--- src/rtl/pipe_ctrl_pkg.sv ---
// Shared definitions for the pipeline controller: per-stage control codes,
// FSM state encoding, the per-stage control vector and a saturating helper.
package pipe_ctrl_pkg;

    localparam int CTRL_W = 2;

    typedef logic [CTRL_W-1:0] ctrl_bus_t;

    // Per-stage control codes: load, hold, load bubble.
    localparam ctrl_bus_t CTRL_STATE_DEFAULT = 2'b00;
    localparam ctrl_bus_t CTRL_STATE_STALL   = 2'b01;
    localparam ctrl_bus_t CTRL_STATE_FLUSH   = 2'b10;

    // Controller FSM state encoding.
    typedef enum logic [1:0] {
        ST_RUN       = 2'b00,
        ST_MEM_STALL = 2'b01,
        ST_EX_STALL  = 2'b10,
        ST_BUBBLE    = 2'b11
    } state_e;

    // One control code per pipeline register, PC first.
    typedef struct packed {
        ctrl_bus_t pc;
        ctrl_bus_t if_id;
        ctrl_bus_t id_ex;
        ctrl_bus_t ex_mem;
        ctrl_bus_t mem_wb;
    } ctrl_vec_t;

    // 8-bit increment that sticks at 255 instead of wrapping.
    function automatic logic [7:0] sat_inc8(input logic [7:0] value);
        logic [7:0] result;
        if (value == 8'hFF) begin
            result = 8'hFF;
        end else begin
            result = value + 8'd1;
        end
        return result;
    endfunction

endpackage

--- src/rtl/pipe_ctrl_wdt.sv ---
// MEM-stall watchdog: counts consecutive cycles in which the MEM stall wins
// and raises a sticky error once the count reaches MEM_TIMEOUT. It only
// reports; it never breaks the stall.
module pipe_ctrl_wdt
    import pipe_ctrl_pkg::*;
#(
    parameter int MEM_TIMEOUT = 255
) (
    input  logic clk,
    input  logic rst,
    input  logic mem_stall_i,
    output logic timeout_o
);

    localparam logic [7:0] LIMIT = 8'(MEM_TIMEOUT);

    logic [7:0] cnt_q;
    logic [7:0] cnt_d;
    logic       timeout_q;
    logic       timeout_d;

    // Next count and sticky error; the error is set on the cycle the count lands on the limit.
    always_comb begin
        cnt_d     = 8'd0;
        timeout_d = timeout_q;
        if (mem_stall_i) begin
            cnt_d = sat_inc8(cnt_q);
            if (cnt_d == LIMIT) begin
                timeout_d = 1'b1;
            end else begin
                timeout_d = timeout_q;
            end
        end else begin
            cnt_d     = 8'd0;
            timeout_d = timeout_q;
        end
    end

    // Watchdog registers, cleared immediately by reset.
    always_ff @(posedge clk or negedge rst) begin
        if (!rst) begin
            cnt_q     <= 8'd0;
            timeout_q <= 1'b0;
        end else begin
            cnt_q     <= cnt_d;
            timeout_q <= timeout_d;
        end
    end

    assign timeout_o = timeout_q;

endmodule

--- src/rtl/pipe_ctrl.sv ---
// Pipeline hazard controller. Decodes per-stage stall/flush codes with zero
// latency from the stall requests, the redirect and a small FSM that makes
// load-use bubbles one-shot and defers redirects that arrive during stalls.
// Optional feature macro: PIPE_CTRL_PERF_EN (stall/flush performance counters).
module pipe_ctrl
    import pipe_ctrl_pkg::*;
#(
    parameter int MEM_TIMEOUT = 255
) (
    input  logic        clk,
    input  logic        rst,
    input  logic        stallreq_id_i,
    input  logic        stallreq_ex_i,
    input  logic        stallreq_mem_i,
    input  logic        flush_i,
    output logic [1:0]  ctrl_pc_o,
    output logic [1:0]  ctrl_if_id_o,
    output logic [1:0]  ctrl_id_ex_o,
    output logic [1:0]  ctrl_ex_mem_o,
    output logic [1:0]  ctrl_mem_wb_o,
    output logic        stall_o,
    output logic        stall_timeout_o,
    output logic [31:0] stall_cnt_o,
    output logic [31:0] flush_cnt_o
);

    state_e    state_q;
    state_e    state_d;
    logic      pend_flush_q;
    logic      pend_flush_d;
    ctrl_vec_t ctrl_s;
    logic      flush_req_s;
    logic      load_use_s;

    // Redirect is live now or was deferred; a hazard seen right after its bubble is ignored.
    assign flush_req_s = flush_i | pend_flush_q;
    assign load_use_s  = stallreq_id_i & (state_q != ST_BUBBLE);

    // Priority decode (MEM > EX > flush > load-use) plus next FSM state and deferred flush.
    always_comb begin
        ctrl_s       = '0;
        state_d      = ST_RUN;
        pend_flush_d = 1'b0;
        if (stallreq_mem_i) begin
            ctrl_s       = '{pc: CTRL_STATE_STALL, if_id: CTRL_STATE_STALL,
                             id_ex: CTRL_STATE_STALL, ex_mem: CTRL_STATE_STALL,
                             mem_wb: CTRL_STATE_FLUSH};
            state_d      = ST_MEM_STALL;
            pend_flush_d = pend_flush_q | flush_i;
        end else if (stallreq_ex_i) begin
            ctrl_s       = '{pc: CTRL_STATE_STALL, if_id: CTRL_STATE_STALL,
                             id_ex: CTRL_STATE_STALL, ex_mem: CTRL_STATE_FLUSH,
                             mem_wb: CTRL_STATE_DEFAULT};
            state_d      = ST_EX_STALL;
            pend_flush_d = pend_flush_q | flush_i;
        end else if (flush_req_s) begin
            ctrl_s       = '{pc: CTRL_STATE_DEFAULT, if_id: CTRL_STATE_FLUSH,
                             id_ex: CTRL_STATE_FLUSH, ex_mem: CTRL_STATE_DEFAULT,
                             mem_wb: CTRL_STATE_DEFAULT};
            state_d      = ST_RUN;
            pend_flush_d = 1'b0;
        end else if (load_use_s) begin
            ctrl_s       = '{pc: CTRL_STATE_STALL, if_id: CTRL_STATE_STALL,
                             id_ex: CTRL_STATE_FLUSH, ex_mem: CTRL_STATE_DEFAULT,
                             mem_wb: CTRL_STATE_DEFAULT};
            state_d      = ST_BUBBLE;
            pend_flush_d = 1'b0;
        end else begin
            ctrl_s       = '0;
            state_d      = ST_RUN;
            pend_flush_d = 1'b0;
        end
    end

    // FSM state and deferred-flush registers; reset drops any pending redirect.
    always_ff @(posedge clk or negedge rst) begin
        if (!rst) begin
            state_q      <= ST_RUN;
            pend_flush_q <= 1'b0;
        end else begin
            state_q      <= state_d;
            pend_flush_q <= pend_flush_d;
        end
    end

    assign ctrl_pc_o     = ctrl_s.pc;
    assign ctrl_if_id_o  = ctrl_s.if_id;
    assign ctrl_id_ex_o  = ctrl_s.id_ex;
    assign ctrl_ex_mem_o = ctrl_s.ex_mem;
    assign ctrl_mem_wb_o = ctrl_s.mem_wb;
    assign stall_o       = (ctrl_s != '0);

    // The MEM stall always wins when requested, so the raw request drives the watchdog.
    pipe_ctrl_wdt #(
        .MEM_TIMEOUT (MEM_TIMEOUT)
    ) u_wdt (
        .clk         (clk),
        .rst         (rst),
        .mem_stall_i (stallreq_mem_i),
        .timeout_o   (stall_timeout_o)
    );

`ifdef PIPE_CTRL_PERF_EN
    logic [31:0] stall_cnt_q;
    logic [31:0] stall_cnt_d;
    logic [31:0] flush_cnt_q;
    logic [31:0] flush_cnt_d;
    logic        flush_app_s;

    // A flush is applied only when no MEM/EX stall outranks it.
    assign flush_app_s = ~stallreq_mem_i & ~stallreq_ex_i & flush_req_s;
    assign stall_cnt_d = stall_cnt_q + {31'd0, stall_o};
    assign flush_cnt_d = flush_cnt_q + {31'd0, flush_app_s};

    // Free-running performance counters, wrapping at 2^32.
    always_ff @(posedge clk or negedge rst) begin
        if (!rst) begin
            stall_cnt_q <= 32'd0;
            flush_cnt_q <= 32'd0;
        end else begin
            stall_cnt_q <= stall_cnt_d;
            flush_cnt_q <= flush_cnt_d;
        end
    end

    assign stall_cnt_o = stall_cnt_q;
    assign flush_cnt_o = flush_cnt_q;
`else
    assign stall_cnt_o = 32'd0;
    assign flush_cnt_o = 32'd0;
`endif

endmodule

--- config.mk ---
export PLATFORM = asap7
export DESIGN_NAME = pipe_ctrl
export DESIGN_NICKNAME = d
export VERILOG_FILES = /design/src/rtl/pipe_ctrl_pkg.sv /design/src/rtl/pipe_ctrl_wdt.sv /design/src/rtl/pipe_ctrl.sv
export SDC_FILE = /design/constraint.sdc
export NUM_CORES = 1
export LEC_CHECK = 0
export ABC_AREA = 1
export BUFFER_PORTS_ARGS = -buffer_cell BUFx4_ASAP7_75t_R
export CAP_MARGIN = 20
export CELL_PAD_IN_SITES_DETAIL_PLACEMENT = 0
export CELL_PAD_IN_SITES_GLOBAL_PLACEMENT = 1
export CORE_AREA = 1 1 10.1 6.7
export CORNER = WC
export DETAILED_ROUTE_END_ITERATION = 8
export DIE_AREA = 0 0 11.1 7.7
export PLACE_DENSITY = 0.85
export REMOVE_ABC_BUFFERS = 1
export SYNTH_ARGS = -nofsm -noshare
export SYNTH_HDL_FRONTEND = slang
export SYNTH_SLANG_ARGS = --single-unit
export TNS_END_PERCENT = 30
--- constraint.sdc ---
# times in ps, capacitances in fF
create_clock -name clk -period 500 [get_ports clk]
set_input_delay 100 -clock clk [delete_from_list [all_inputs] [get_ports clk]]
set_output_delay 100 -clock clk [all_outputs]
set_load 2 [all_outputs]
**Yosys cells after proc, flatten, opt, wreduce, memory -nomap -nowiden**

Cells that the tools add are included.
Widths: inputs -> output; s select.

- Bitwise operators: 2
- Reductions and logical operators: 2
- Add/sub/neg operators: 1
- Mux-type cells: 13
- Eq/ne operators: 3

Operators by type and width:

| operator | count |
|---|---|
| $mux 9 | 4 |
| $mux 8 | 3 |
| $eq 8x8->1 const B | 2 |
| $reduce_bool 10->1 | 1 |
| $add 8x1->8 const B | 1 |
| $mux 2 | 4 |
| $mux 1 | 2 |
| $ne 2x2->1 const B | 1 |
| $reduce_and 2->1 | 1 |
| $and 1x1->1 | 1 |
| $or 1x1->1 | 1 |

- Logic and storage cells: 25
- Input bits: 6
- Register bits: 12

**Logic depth before layout (Yosys ltp)**

Gate-level depths: netlist of the first run.

- Word-level depth: 7
- Mapped depth: 7

**By module**

From an unflattened synthesis of the first run, not the netlist that was laid out.

- Cell total of the unflattened synthesis: 148
- Area total of the unflattened synthesis: 16.694 µm²

Modules (own cells, without submodules):

| module | area each (µm²) | cells an instance | instances | sequential area each (µm²) |
|---|---|---|---|---|
| pipe_ctrl_wdt | 8.748 | 58 | 1 | 3.412 |
| pipe_ctrl | 7.946 | 90 | 1 | 1.137 |

**Worst setup path before layout of the first run**

OpenSTA, ideal clock, no wires.

- Path kind: in2out
- Start point: input port stallreq_mem_i
- End point: output port ctrl_pc_o[0]
- Path slack: 132.4 ps
- Buffers on the path: 1
- Data required time: 400.0 ps
- Arrival: 267.6 ps
- Stages on the path: 4
- Cell sequence: INVx2 -> NAND2x1 -> AO21x1 -> BUFx2

- Cells in the longest elaborated chain, start to end: 1

Ends and longest elaborated chain:

| item | line | text |
|---|---|---|
| from (decl) | pipe_ctrl.sv:14 | `input logic stallreq_mem_i,` |
| $mux 9 | pipe_ctrl.sv:44 | `if (stallreq_mem_i) begin` |
| to (decl) | pipe_ctrl.sv:16 | `output logic [1:0] ctrl_pc_o,` |

Every way passes these cells.

**Worst setup path after layout of the first run**

- Start point: input port stallreq_mem_i
- End point: output port stall_o

- Cells in the longest elaborated chain, start to end: 2

Ends and longest elaborated chain:

| item | line | text |
|---|---|---|
| $mux 9 | pipe_ctrl.sv:44 |  |
| $reduce_bool 10->1 | pipe_ctrl.sv:91 | `assign stall_o = (ctrl_s != '0);` |
| to (decl) | pipe_ctrl.sv:21 | `output logic stall_o,` |

Every way passes these cells.

==> flow_summary.toml, run 1 <==
[die]
core_area_um2 = 49.0
die_h_um = 7.70
rows = 20
start_util = 0.322
ios = 82
die_w_um = 11.1
dieArea_um2 = 85.5

[global_routing]
grt_max_degree = 13
grtUsageTotal = 0.0361
grt_overflow_total = 0
grt_pass1_vias = 964
grt_pass1_wl_um = 396

[critical_path]
crit_family = "buffers and inverters"
critPathKind = "input port to output pin"
r2r_start = "u_wdt.cnt_q[0]"
cp-end-kind = "output pin"
reg2reg_depth = 7
regToRegSetupSlack_ps = 161
arrival_ps = 334
worstPathRequired_ps = 400
slowest_stage = "OR4x1"
crit_path_cell_trace = "BUFx4 -> INVx2 -> NAND2x1 -> OR4x1 -> BUFx4"
reg2reg_to = "u_wdt.timeout_o"
crit_buf_inv = 3
cpPeakStageDelay_ps = 63
cp_max_fo = 8
critPathLaunchType = "input port"
cpMostUsedCell = "BUFx4"

[clocking]
cts_root_buf = "BUFx2"
cts_buffers = 3
post_cts_resized = 0
clk_latency_ps = 60
cts_max_level = 1
cts_sinks = 12
clk_pin_slew_ps = 35
cts_tree = "built"
holdBufCountCts = 0
postCtsSetupRepairBufs = 0
cts_buffer_depth = 2

[synth]
yosys_warnings = 1
ys_seq_elements = 12
yosysTopAreaCellShare = 0.319
synth.distinct_cells = 23
yosysTopAreaCell = "BUFx2"
syn_area_per_cell_um2 = 0.110
syn_area_um2 = 15.8
yosysSeqAreaShare = 0.288
yosys-top-cells-area = "BUFx2 32%, DFFASRHQNx1 29%, AOI21x1 5.2%"
syn_inst = 143

[power]
power.density_nw_per_um2 = 2810
p_comb_frac = 0.301
power.switching_w = 0.0000184
leakage_nw = 142
p_int_w = 0.0000297
p_seq_frac = 0.343
ir_drop_v = 0.00110
swShare = 0.382
clockPowerShare = 0.355

[timing]
rsz0062_at_grt = "no"
slew_violations = 0
fin_crit_sh = 0.868
hold_viol = 0
worst_pin_slew_ps = 92.0
skew_ps = 5.19
tns_ps = 0
slew_headroom = 0.712
timing.fmax_ghz = 2.30
final-setup-viol-count = 0
period_needed_ps = 434

[detailed_routing]
detail-route-antenna-nets = 0
drcViolationCount = 0
routed-wl-m4_um = 38
wirelength_m2_um = 87
first_pass_iters = 2
wl_per_cell_um = 1.23
vias_per_cell = 4.55
drt_iter0_drc = 1
wl_m3_um = 84
routed.top_layer = "M5"
drt_wl_total_um = 258
vias = 950

[cells_and_area]
final_nets = 176
layout_commonest_cell = "TIELOx1"
drive_above_1_share = 0.207
antenna_cells = 0
area_growth_syn_to_layout_pct = 8.78
layout_common_cells = "66 x TIELOx1, 15 x BUFx4, 12 x DFFASRHQNx1, 12 x TIEHIx1, 11 x INVx1"
final.fill_count = 244
fin_cells = 209

[job]
drv_cap = 0

[place]
dp_cells = 205
portBuffers = 15
dpl.hpwl_um = 231
routabilityCongestion = 0.503

[hold_path]
worstHoldPathType = "input port to async pin"

[outcome]
run_status = "completed"
==> flip-flops by register name, indices dropped and copies added, names as in the netlist <==
| register | flops |
|---|---|
| u_wdt.timeout_o | 1 |
| u_wdt.cnt_q | 8 |
| state_q | 2 |
| pend_flush_q | 1 |
==> synthesized netlist by cell type <==
library cell   n
INVx1         11
DFFASRHQNx1   12
XNOR2x2        1
OR2x2          1
NOR2x1         5
NAND2x2        1
NAND2x1        7
AO21x1         3
TIELOx1        1
AND2x2         2
OA21x2         2
INVx2          1
AND4x1         1
NOR2x2         5
NAND3x2        1
AND2x4         1
AOI21x1        7
OR4x1          1
BUFx2         69
NAND3x1        2
TIEHIx1        1
XOR2x2         1
OAI21x1        7
==> how the worst max path moves through the flow <==
stage | start | end | slack (ps) | cells past startpoint
floorplan | stallreq_mem_i | stall_o | 155 | 3
global placement | stallreq_mem_i | stall_o | 69 | 5
detailed placement | stallreq_mem_i | stall_o | 67 | 5
CTS | stallreq_mem_i | stall_o | 66 | 5
global route | stallreq_mem_i | stall_o | 58 | 5
finish | stallreq_mem_i | stall_o | 66 | 5
==> cell type report <==
type | count | area (um^2) | area share
repair buffers | 15 | 1.53 | 0.0892
multi-input cells | 48 | 5.57 | 0.325
well taps | 40 | 1.17 | 0.0680
clock buffers | 4 | 0.394 | 0.0229
inverters | 12 | 0.539 | 0.0314
flip-flops and latches | 12 | 4.55 | 0.265
tie cells | 78 | 3.41 | 0.199
==> metal layers <==
metal  vias to the layer above  global-route usage
M7                           -                   0
M5                           0              0.0372
M2                         446              0.0719
M4                          60              0.0303
M6                           0                   0
M3                         100              0.0455
M1                         344                   -
==> power by group through the flow <==
stage	combinational, W	sequential, W	clock [W]
floorplan	0.0000106	0.0000169	0
global placement	0.0000142	0.0000170	0
detailed placement	0.0000142	0.0000170	0
CTS	0.0000142	0.0000166	0.0000176
global route	0.0000154	0.0000166	0.0000183
finish	0.0000146	0.0000166	0.0000171
==> metrics by stage <==
| stage | utilization | worst slack [ps] | instance area (um^2) | total power [W] | hold WS (ps) |
|---|---|---|---|---|---|
| 6_report | 0.350 | 65.9 | 17.2 | 0.0000483 | 38.4 |
| 5_1_grt | 0.350 | 57.8 | 17.2 | 0.0000503 | 35.2 |
| 4_1_cts | 0.350 | 66.0 | 17.2 | 0.0000484 | 36.1 |
| 3_5_place_dp | 0.342 | 67.5 | 16.8 | 0.0000312 | 82.7 |
| 3_3_place_gp | 0.342 | 68.5 | 16.8 | 0.0000312 | 80.0 |
| 2_1_floorplan | - | 155 | 14.1 | 0.0000275 | 71.8 |
==> cells by family after synthesis <==
group	Yosys count	synth area share
AND/OR/NAND/NOR	27	0.200
other	2	0.00555
buffers and inverters	81	0.353
AO/OA/AOI/OAI	19	0.133
flip-flops	12	0.288
XOR/XNOR	2	0.0203
Power figures use the tool's default switching activity.
==> run 2: changes to the inputs <==
- PLACE_DENSITY: 0.85 -> 0.89
==> run 2 against run 1 <==
- sequential share of layout area unchanged
- non-clock buffer count unchanged
- via count is 1.9% lower
- final area is the same
- sequential power is essentially flat
- clock skew fell by 1.0 ps
- sequential cell count is the same
- first-iteration DRC count grew to 3.0 times the previous value
- largest power group unchanged
==> flow_summary.toml, run 2 (synthesis results as in run 1) <==
[timing]
period_needed_ps = 435
tns_ps = 0
final-setup-viol-count = 0
fin_crit_sh = 0.870
worst_pin_slew_ps = 91.1
fin_hold_ws_ps = 39.1
timing.fmax_ghz = 2.30
slew_headroom = 0.715
hold_viol = 0
slew_violations = 0
rsz0062_at_grt = "no"
skew_ps = 4.15

[critical_path]
slowest_stage = "OR4x1"
r2r_start = "u_wdt.cnt_q[0]"
critPathKind = "input port to output pin"
cp-end-kind = "output pin"
crit_family = "buffers and inverters"
crit_path_cell_trace = "BUFx4 -> INVx2 -> NAND2x1 -> OR4x1 -> BUFx4"
cp_max_fo = 8
cpMostUsedCell = "BUFx4"
reg2reg_depth = 7
arrival_ps = 335
critPathLaunchType = "input port"
reg2reg_to = "u_wdt.timeout_o"
crit_buf_inv = 3
regToRegSetupSlack_ps = 159
crit_cells = 5
cpPeakStageDelay_ps = 64
worstPathRequired_ps = 400

[clocking]
postCtsSetupRepairBufs = 0
cts_tree = "built"
post_cts_resized = 0
clk_latency_ps = 60
clk_pin_slew_ps = 35
cts_sinks = 12
cts_root_buf = "BUFx2"
cts_buffer_depth = 2
holdBufCountCts = 0
cts_buffers = 3
cts_max_level = 1

[power]
leakage_nw = 142
ir_drop_v = 0.000739
power.density_nw_per_um2 = 2820
p_total_w = 0.0000484

[die]
start_util = 0.322
rows = 20
ios = 82
die_w_um = 11.1
core_area_um2 = 49.0
die_h_um = 7.70
dieArea_um2 = 85.5

[cells_and_area]
final.fill_count = 264
layout_common_cells = "66 x TIELOx1, 15 x BUFx4, 12 x DFFASRHQNx1, 12 x TIEHIx1, 11 x INVx1"
drive_above_1_share = 0.207
largest_reg_flops = 8
final_nets = 176
area_growth_syn_to_layout_pct = 8.78
top_register = "u_wdt.cnt_q"
seqCellArea_um2 = 4.55
layout_commonest_cell = "TIELOx1"
reg.largest.list = "u_wdt.cnt_q x8, state_q x2"
multi_input_area_um2 = 5.57
antenna_cells = 0

[job]
drv_cap = 0

[place]
routabilityCongestion = 0.515
portBuffers = 15
dpl.hpwl_um = 231

[global_routing]
grt_pass1_vias = 952
grt_max_degree = 13
grt_overflow_total = 0
grt_pass1_wl_um = 394
grtUsageTotal = 0.0357

[outcome]
run_status = "completed"

[detailed_routing]
vias = 932
first_pass_iters = 3
drt_wl_total_um = 255
wl_per_cell_um = 1.22
detail-route-antenna-nets = 0
vias_per_cell = 4.46
drt_iter0_drc = 3
drcViolationCount = 0

[hold_path]
worstHoldPathType = "input port to async pin"
[run 2: worst max path at each step]
stage                              start  endpoint  slack [ps]
after floorplan           stallreq_mem_i   stall_o         155
after global placement    stallreq_mem_i   stall_o          69
after detailed placement  stallreq_mem_i   stall_o          66
after CTS                 stallreq_mem_i   stall_o          65
after global routing      stallreq_mem_i   stall_o          59
final                     stallreq_mem_i   stall_o          65
[run 2: per-stage QoR]
stage	instance area [um^2]	util	cells	setup slack (ps)
6_report	17.2	0.350	209	64.8
4_1_cts	17.2	0.350	209	64.8
5_1_grt	17.2	0.350	209	59.0
3_5_place_dp	16.8	0.342	205	66.3
3_3_place_gp	16.8	0.342	205	68.6
2_1_floorplan	14.1	-	150	155
[run 2: layout make-up]
cell class | count | area share
tie | 78 | 0.199
tap | 40 | 0.0680
clock buffer | 4 | 0.0229
sequential | 12 | 0.265
timing repair buffer | 15 | 0.0892
inverter | 12 | 0.0314
multi-input combinational | 48 | 0.325
[run 2: worst register-to-register path, stage delays in order (launching register included)]
cell	delay, ps
DFFASRHQNx1	114
NOR2x2	42
AND2x4	46
NAND2x2	29
NOR2x2	26
NOR2x2	21
NAND3x1	18
OAI21x1	18
[run 2: power by group]
part | switching (W) | internal [W]
Combinational | 0.0000104 | 0.00000395
Sequential | 0.000000822 | 0.0000157
Clock | 0.00000730 | 0.0000100
Total | 0.0000186 | 0.0000297
[run 2: metal layers]
layer / wire [um] / vias to the layer above / GRT usage
M7: 0 / - / 0
M6: 0 / 0 / 0
M5: 48 / 0 / 0.0428
M4: 30 / 60 / 0.0242
M3: 92 / 88 / 0.0485
M2: 83 / 439 / 0.0677
M1: - / 345 / -
==> run 3: changes to the inputs <==
- CORE_AREA: 1 1 10.1 6.7 -> 1 1 10.2 6.8
- DIE_AREA: 0 0 11.1 7.7 -> 0 0 11.2 7.8
- SYNTH_HIERARCHICAL: unset -> 1
- SYNTH_MINIMUM_KEEP_SIZE: unset -> 0
==> run 3 against run 2 <==
- die area grew 2.2%
- worst hold slack lost 0.12 ps
- register-to-register slack lost 11 ps
- critical path type is now register to output pin
- largest power group unchanged
- highest routed layer unchanged
==> flow_summary.toml, run 3 <==
[outcome]
run_status = "completed"

[clocking]
cts_max_level = 1
clk_pin_slew_ps = 33
cts_root_buf = "BUFx2"
cts_tree = "built"
post_cts_resized = 0
cts_buffer_depth = 2
cts_sinks = 12
postCtsSetupRepairBufs = 0
clk_latency_ps = 60
cts_buffers = 3
holdBufCountCts = 0

[critical_path]
critPathKind = "register to output pin"
cp-end-kind = "output pin"
cp_max_fo = 5
critPathLaunchType = "register"
arrival_ps = 306
worstPathRequired_ps = 400

[timing]
hold_viol = 0
slew_violations = 0
worst_pin_slew_ps = 108
timing.fmax_ghz = 2.46
slew_headroom = 0.663
period_needed_ps = 406
tns_ps = 0
fin_crit_sh = 0.812
final-setup-viol-count = 0
skew_ps = 4.26
rsz0062_at_grt = "no"

[detailed_routing]
vias_per_cell = 4.58
vias = 984
wirelength_m2_um = 72
drt_iter0_drc = 6
detail-route-antenna-nets = 0
wl_m3_um = 86
first_pass_iters = 2
wl_per_cell_um = 1.16
routed-wl-m4_um = 35
drt_wl_total_um = 249
drcViolationCount = 0

[cells_and_area]
antenna_cells = 0
reg.largest.list = "u_wdt/cnt_q x8, state_q x2"
top_register = "u_wdt/cnt_q"
finalInstanceArea_um2 = 18.1
final_nets = 180
layout_commonest_cell = "TIELOx1"
largest_reg_flops = 8
layout_common_cells = "66 x TIELOx1, 15 x BUFx4, 12 x OAI21x1, 12 x DFFASRHQNx1, 12 x TIEHIx1"
area_growth_syn_to_layout_pct = 8.39
fin_cells = 215
drive_above_1_share = 0.220

[die]
die_w_um = 11.2
die_h_um = 7.80
ios = 82
start_util = 0.323
rows = 21
dieArea_um2 = 87.4
core_area_um2 = 51.7

[place]
routabilityCongestion = 0.488
dp_cells = 211
place_area_um2 = 17.7
dpl.hpwl_um = 236
portBuffers = 15

[synth]
syn_inst = 148
syn_area_per_cell_um2 = 0.113
yosysTopAreaCell = "BUFx2"
synth_ff_type = "DFFASRHQNx1"
yosysSeqAreaShare = 0.272
ys_seq_elements = 12
synth.distinct_cells = 19
yosys_warnings = 33
yosys-top-cells-area = "BUFx2 30%, DFFASRHQNx1 27%, OAI21x1 8.4%"
post-synth-top-count-cell = "BUFx2"
synthTopCellsByCount = "69 x BUFx2, 12 x DFFASRHQNx1, 12 x OAI21x1"
async_flop_share = 1.00
yosysTopAreaCellShare = 0.301
syn_area_um2 = 16.7

[global_routing]
grtUsageTotal = 0.0356
grt_max_degree = 13
grt_overflow_total = 0
grt_pass1_wl_um = 397
grt_pass1_vias = 1016

[power]
ir_drop_v = 0.000648
leakage_nw = 151
p_total_w = 0.0000487
power.density_nw_per_um2 = 2690

[job]
drv_cap = 0

[hold_path]
worstHoldPathType = "input port to async pin"
==> run 3: area by class of cell <==
cell class	instances	area [um^2]
Inverter	13	0.642
Fill cell	266	33.7
Tie cell	78	3.41
Sequential cell	12	4.55
Multi-Input combinational cell	51	6.34
Timing Repair Buffer	15	1.53
Tap cell	42	1.22
Clock buffer	4	0.394
==> run 3: metal layers <==
metal / vias up / track usage / part of all wire
M1: 352 / - / -
M2: 468 / 0.0621 / 0.29
M3: 101 / 0.0523 / 0.35
M4: 63 / 0.0264 / 0.14
M5: 0 / 0.0419 / 0.22
M6: 0 / 0 / 0
M7: - / 0 / 0
==> run 3: final timing paths <==
path	startpoint	cells after the start	endpoint	slack (ps)
setup / recovery	pend_flush_q	5	ctrl_pc_o[0]	94
hold / removal	rst	1	u_wdt/timeout_o	39
setup reg to reg	u_wdt/cnt_q[4]	7	u_wdt/timeout_o	148
hold reg to reg	u_wdt/timeout_o	1	u_wdt/timeout_o	81
max in group asynchronous	rst	1	u_wdt/cnt_q[6]	441
min in group clk	u_wdt/timeout_o	1	u_wdt/timeout_o	81
==> run 3: logic make-up (layout without fill, tap and decap cells) <==
kind of cell | after synthesis | count (layout) | synth area share
DFF | 12 | 12 | 0.272
xor gates and xnor gates | 2 | 2 | 0.0192
and+or+nand+nor | 30 | 30 | 0.228
AOI/OAI and AO/OA | 19 | 19 | 0.133
other | 3 | 78 | 0.00786
buffers and inverters | 82 | 32 | 0.340
==> run 3: metrics by stage <==
step                hold slack, ps  worst slack, ps   util
floorplan                     71.8              169      -
global placement              81.6              118  0.342
detailed placement            82.4              116  0.342
CTS                           38.5             91.7  0.350
global route                  34.9             80.4  0.350
finish                        39.0             93.8  0.350
==> run 3: critical path, cell delays in order, from the launching register on <==
cell and delay (ps):
DFFASRHQNx1 96, INVx2 22, NOR2x2 30, NAND2x2 30, OAI21x1 21, BUFx4 47
==> run 3: where the power goes <==
group	total (W)	switching (W)	internal, W
Clock	0.0000171	0.00000703	0.0000100
Combinational	0.0000149	0.0000110	0.00000377
Sequential	0.0000167	0.000000958	0.0000157
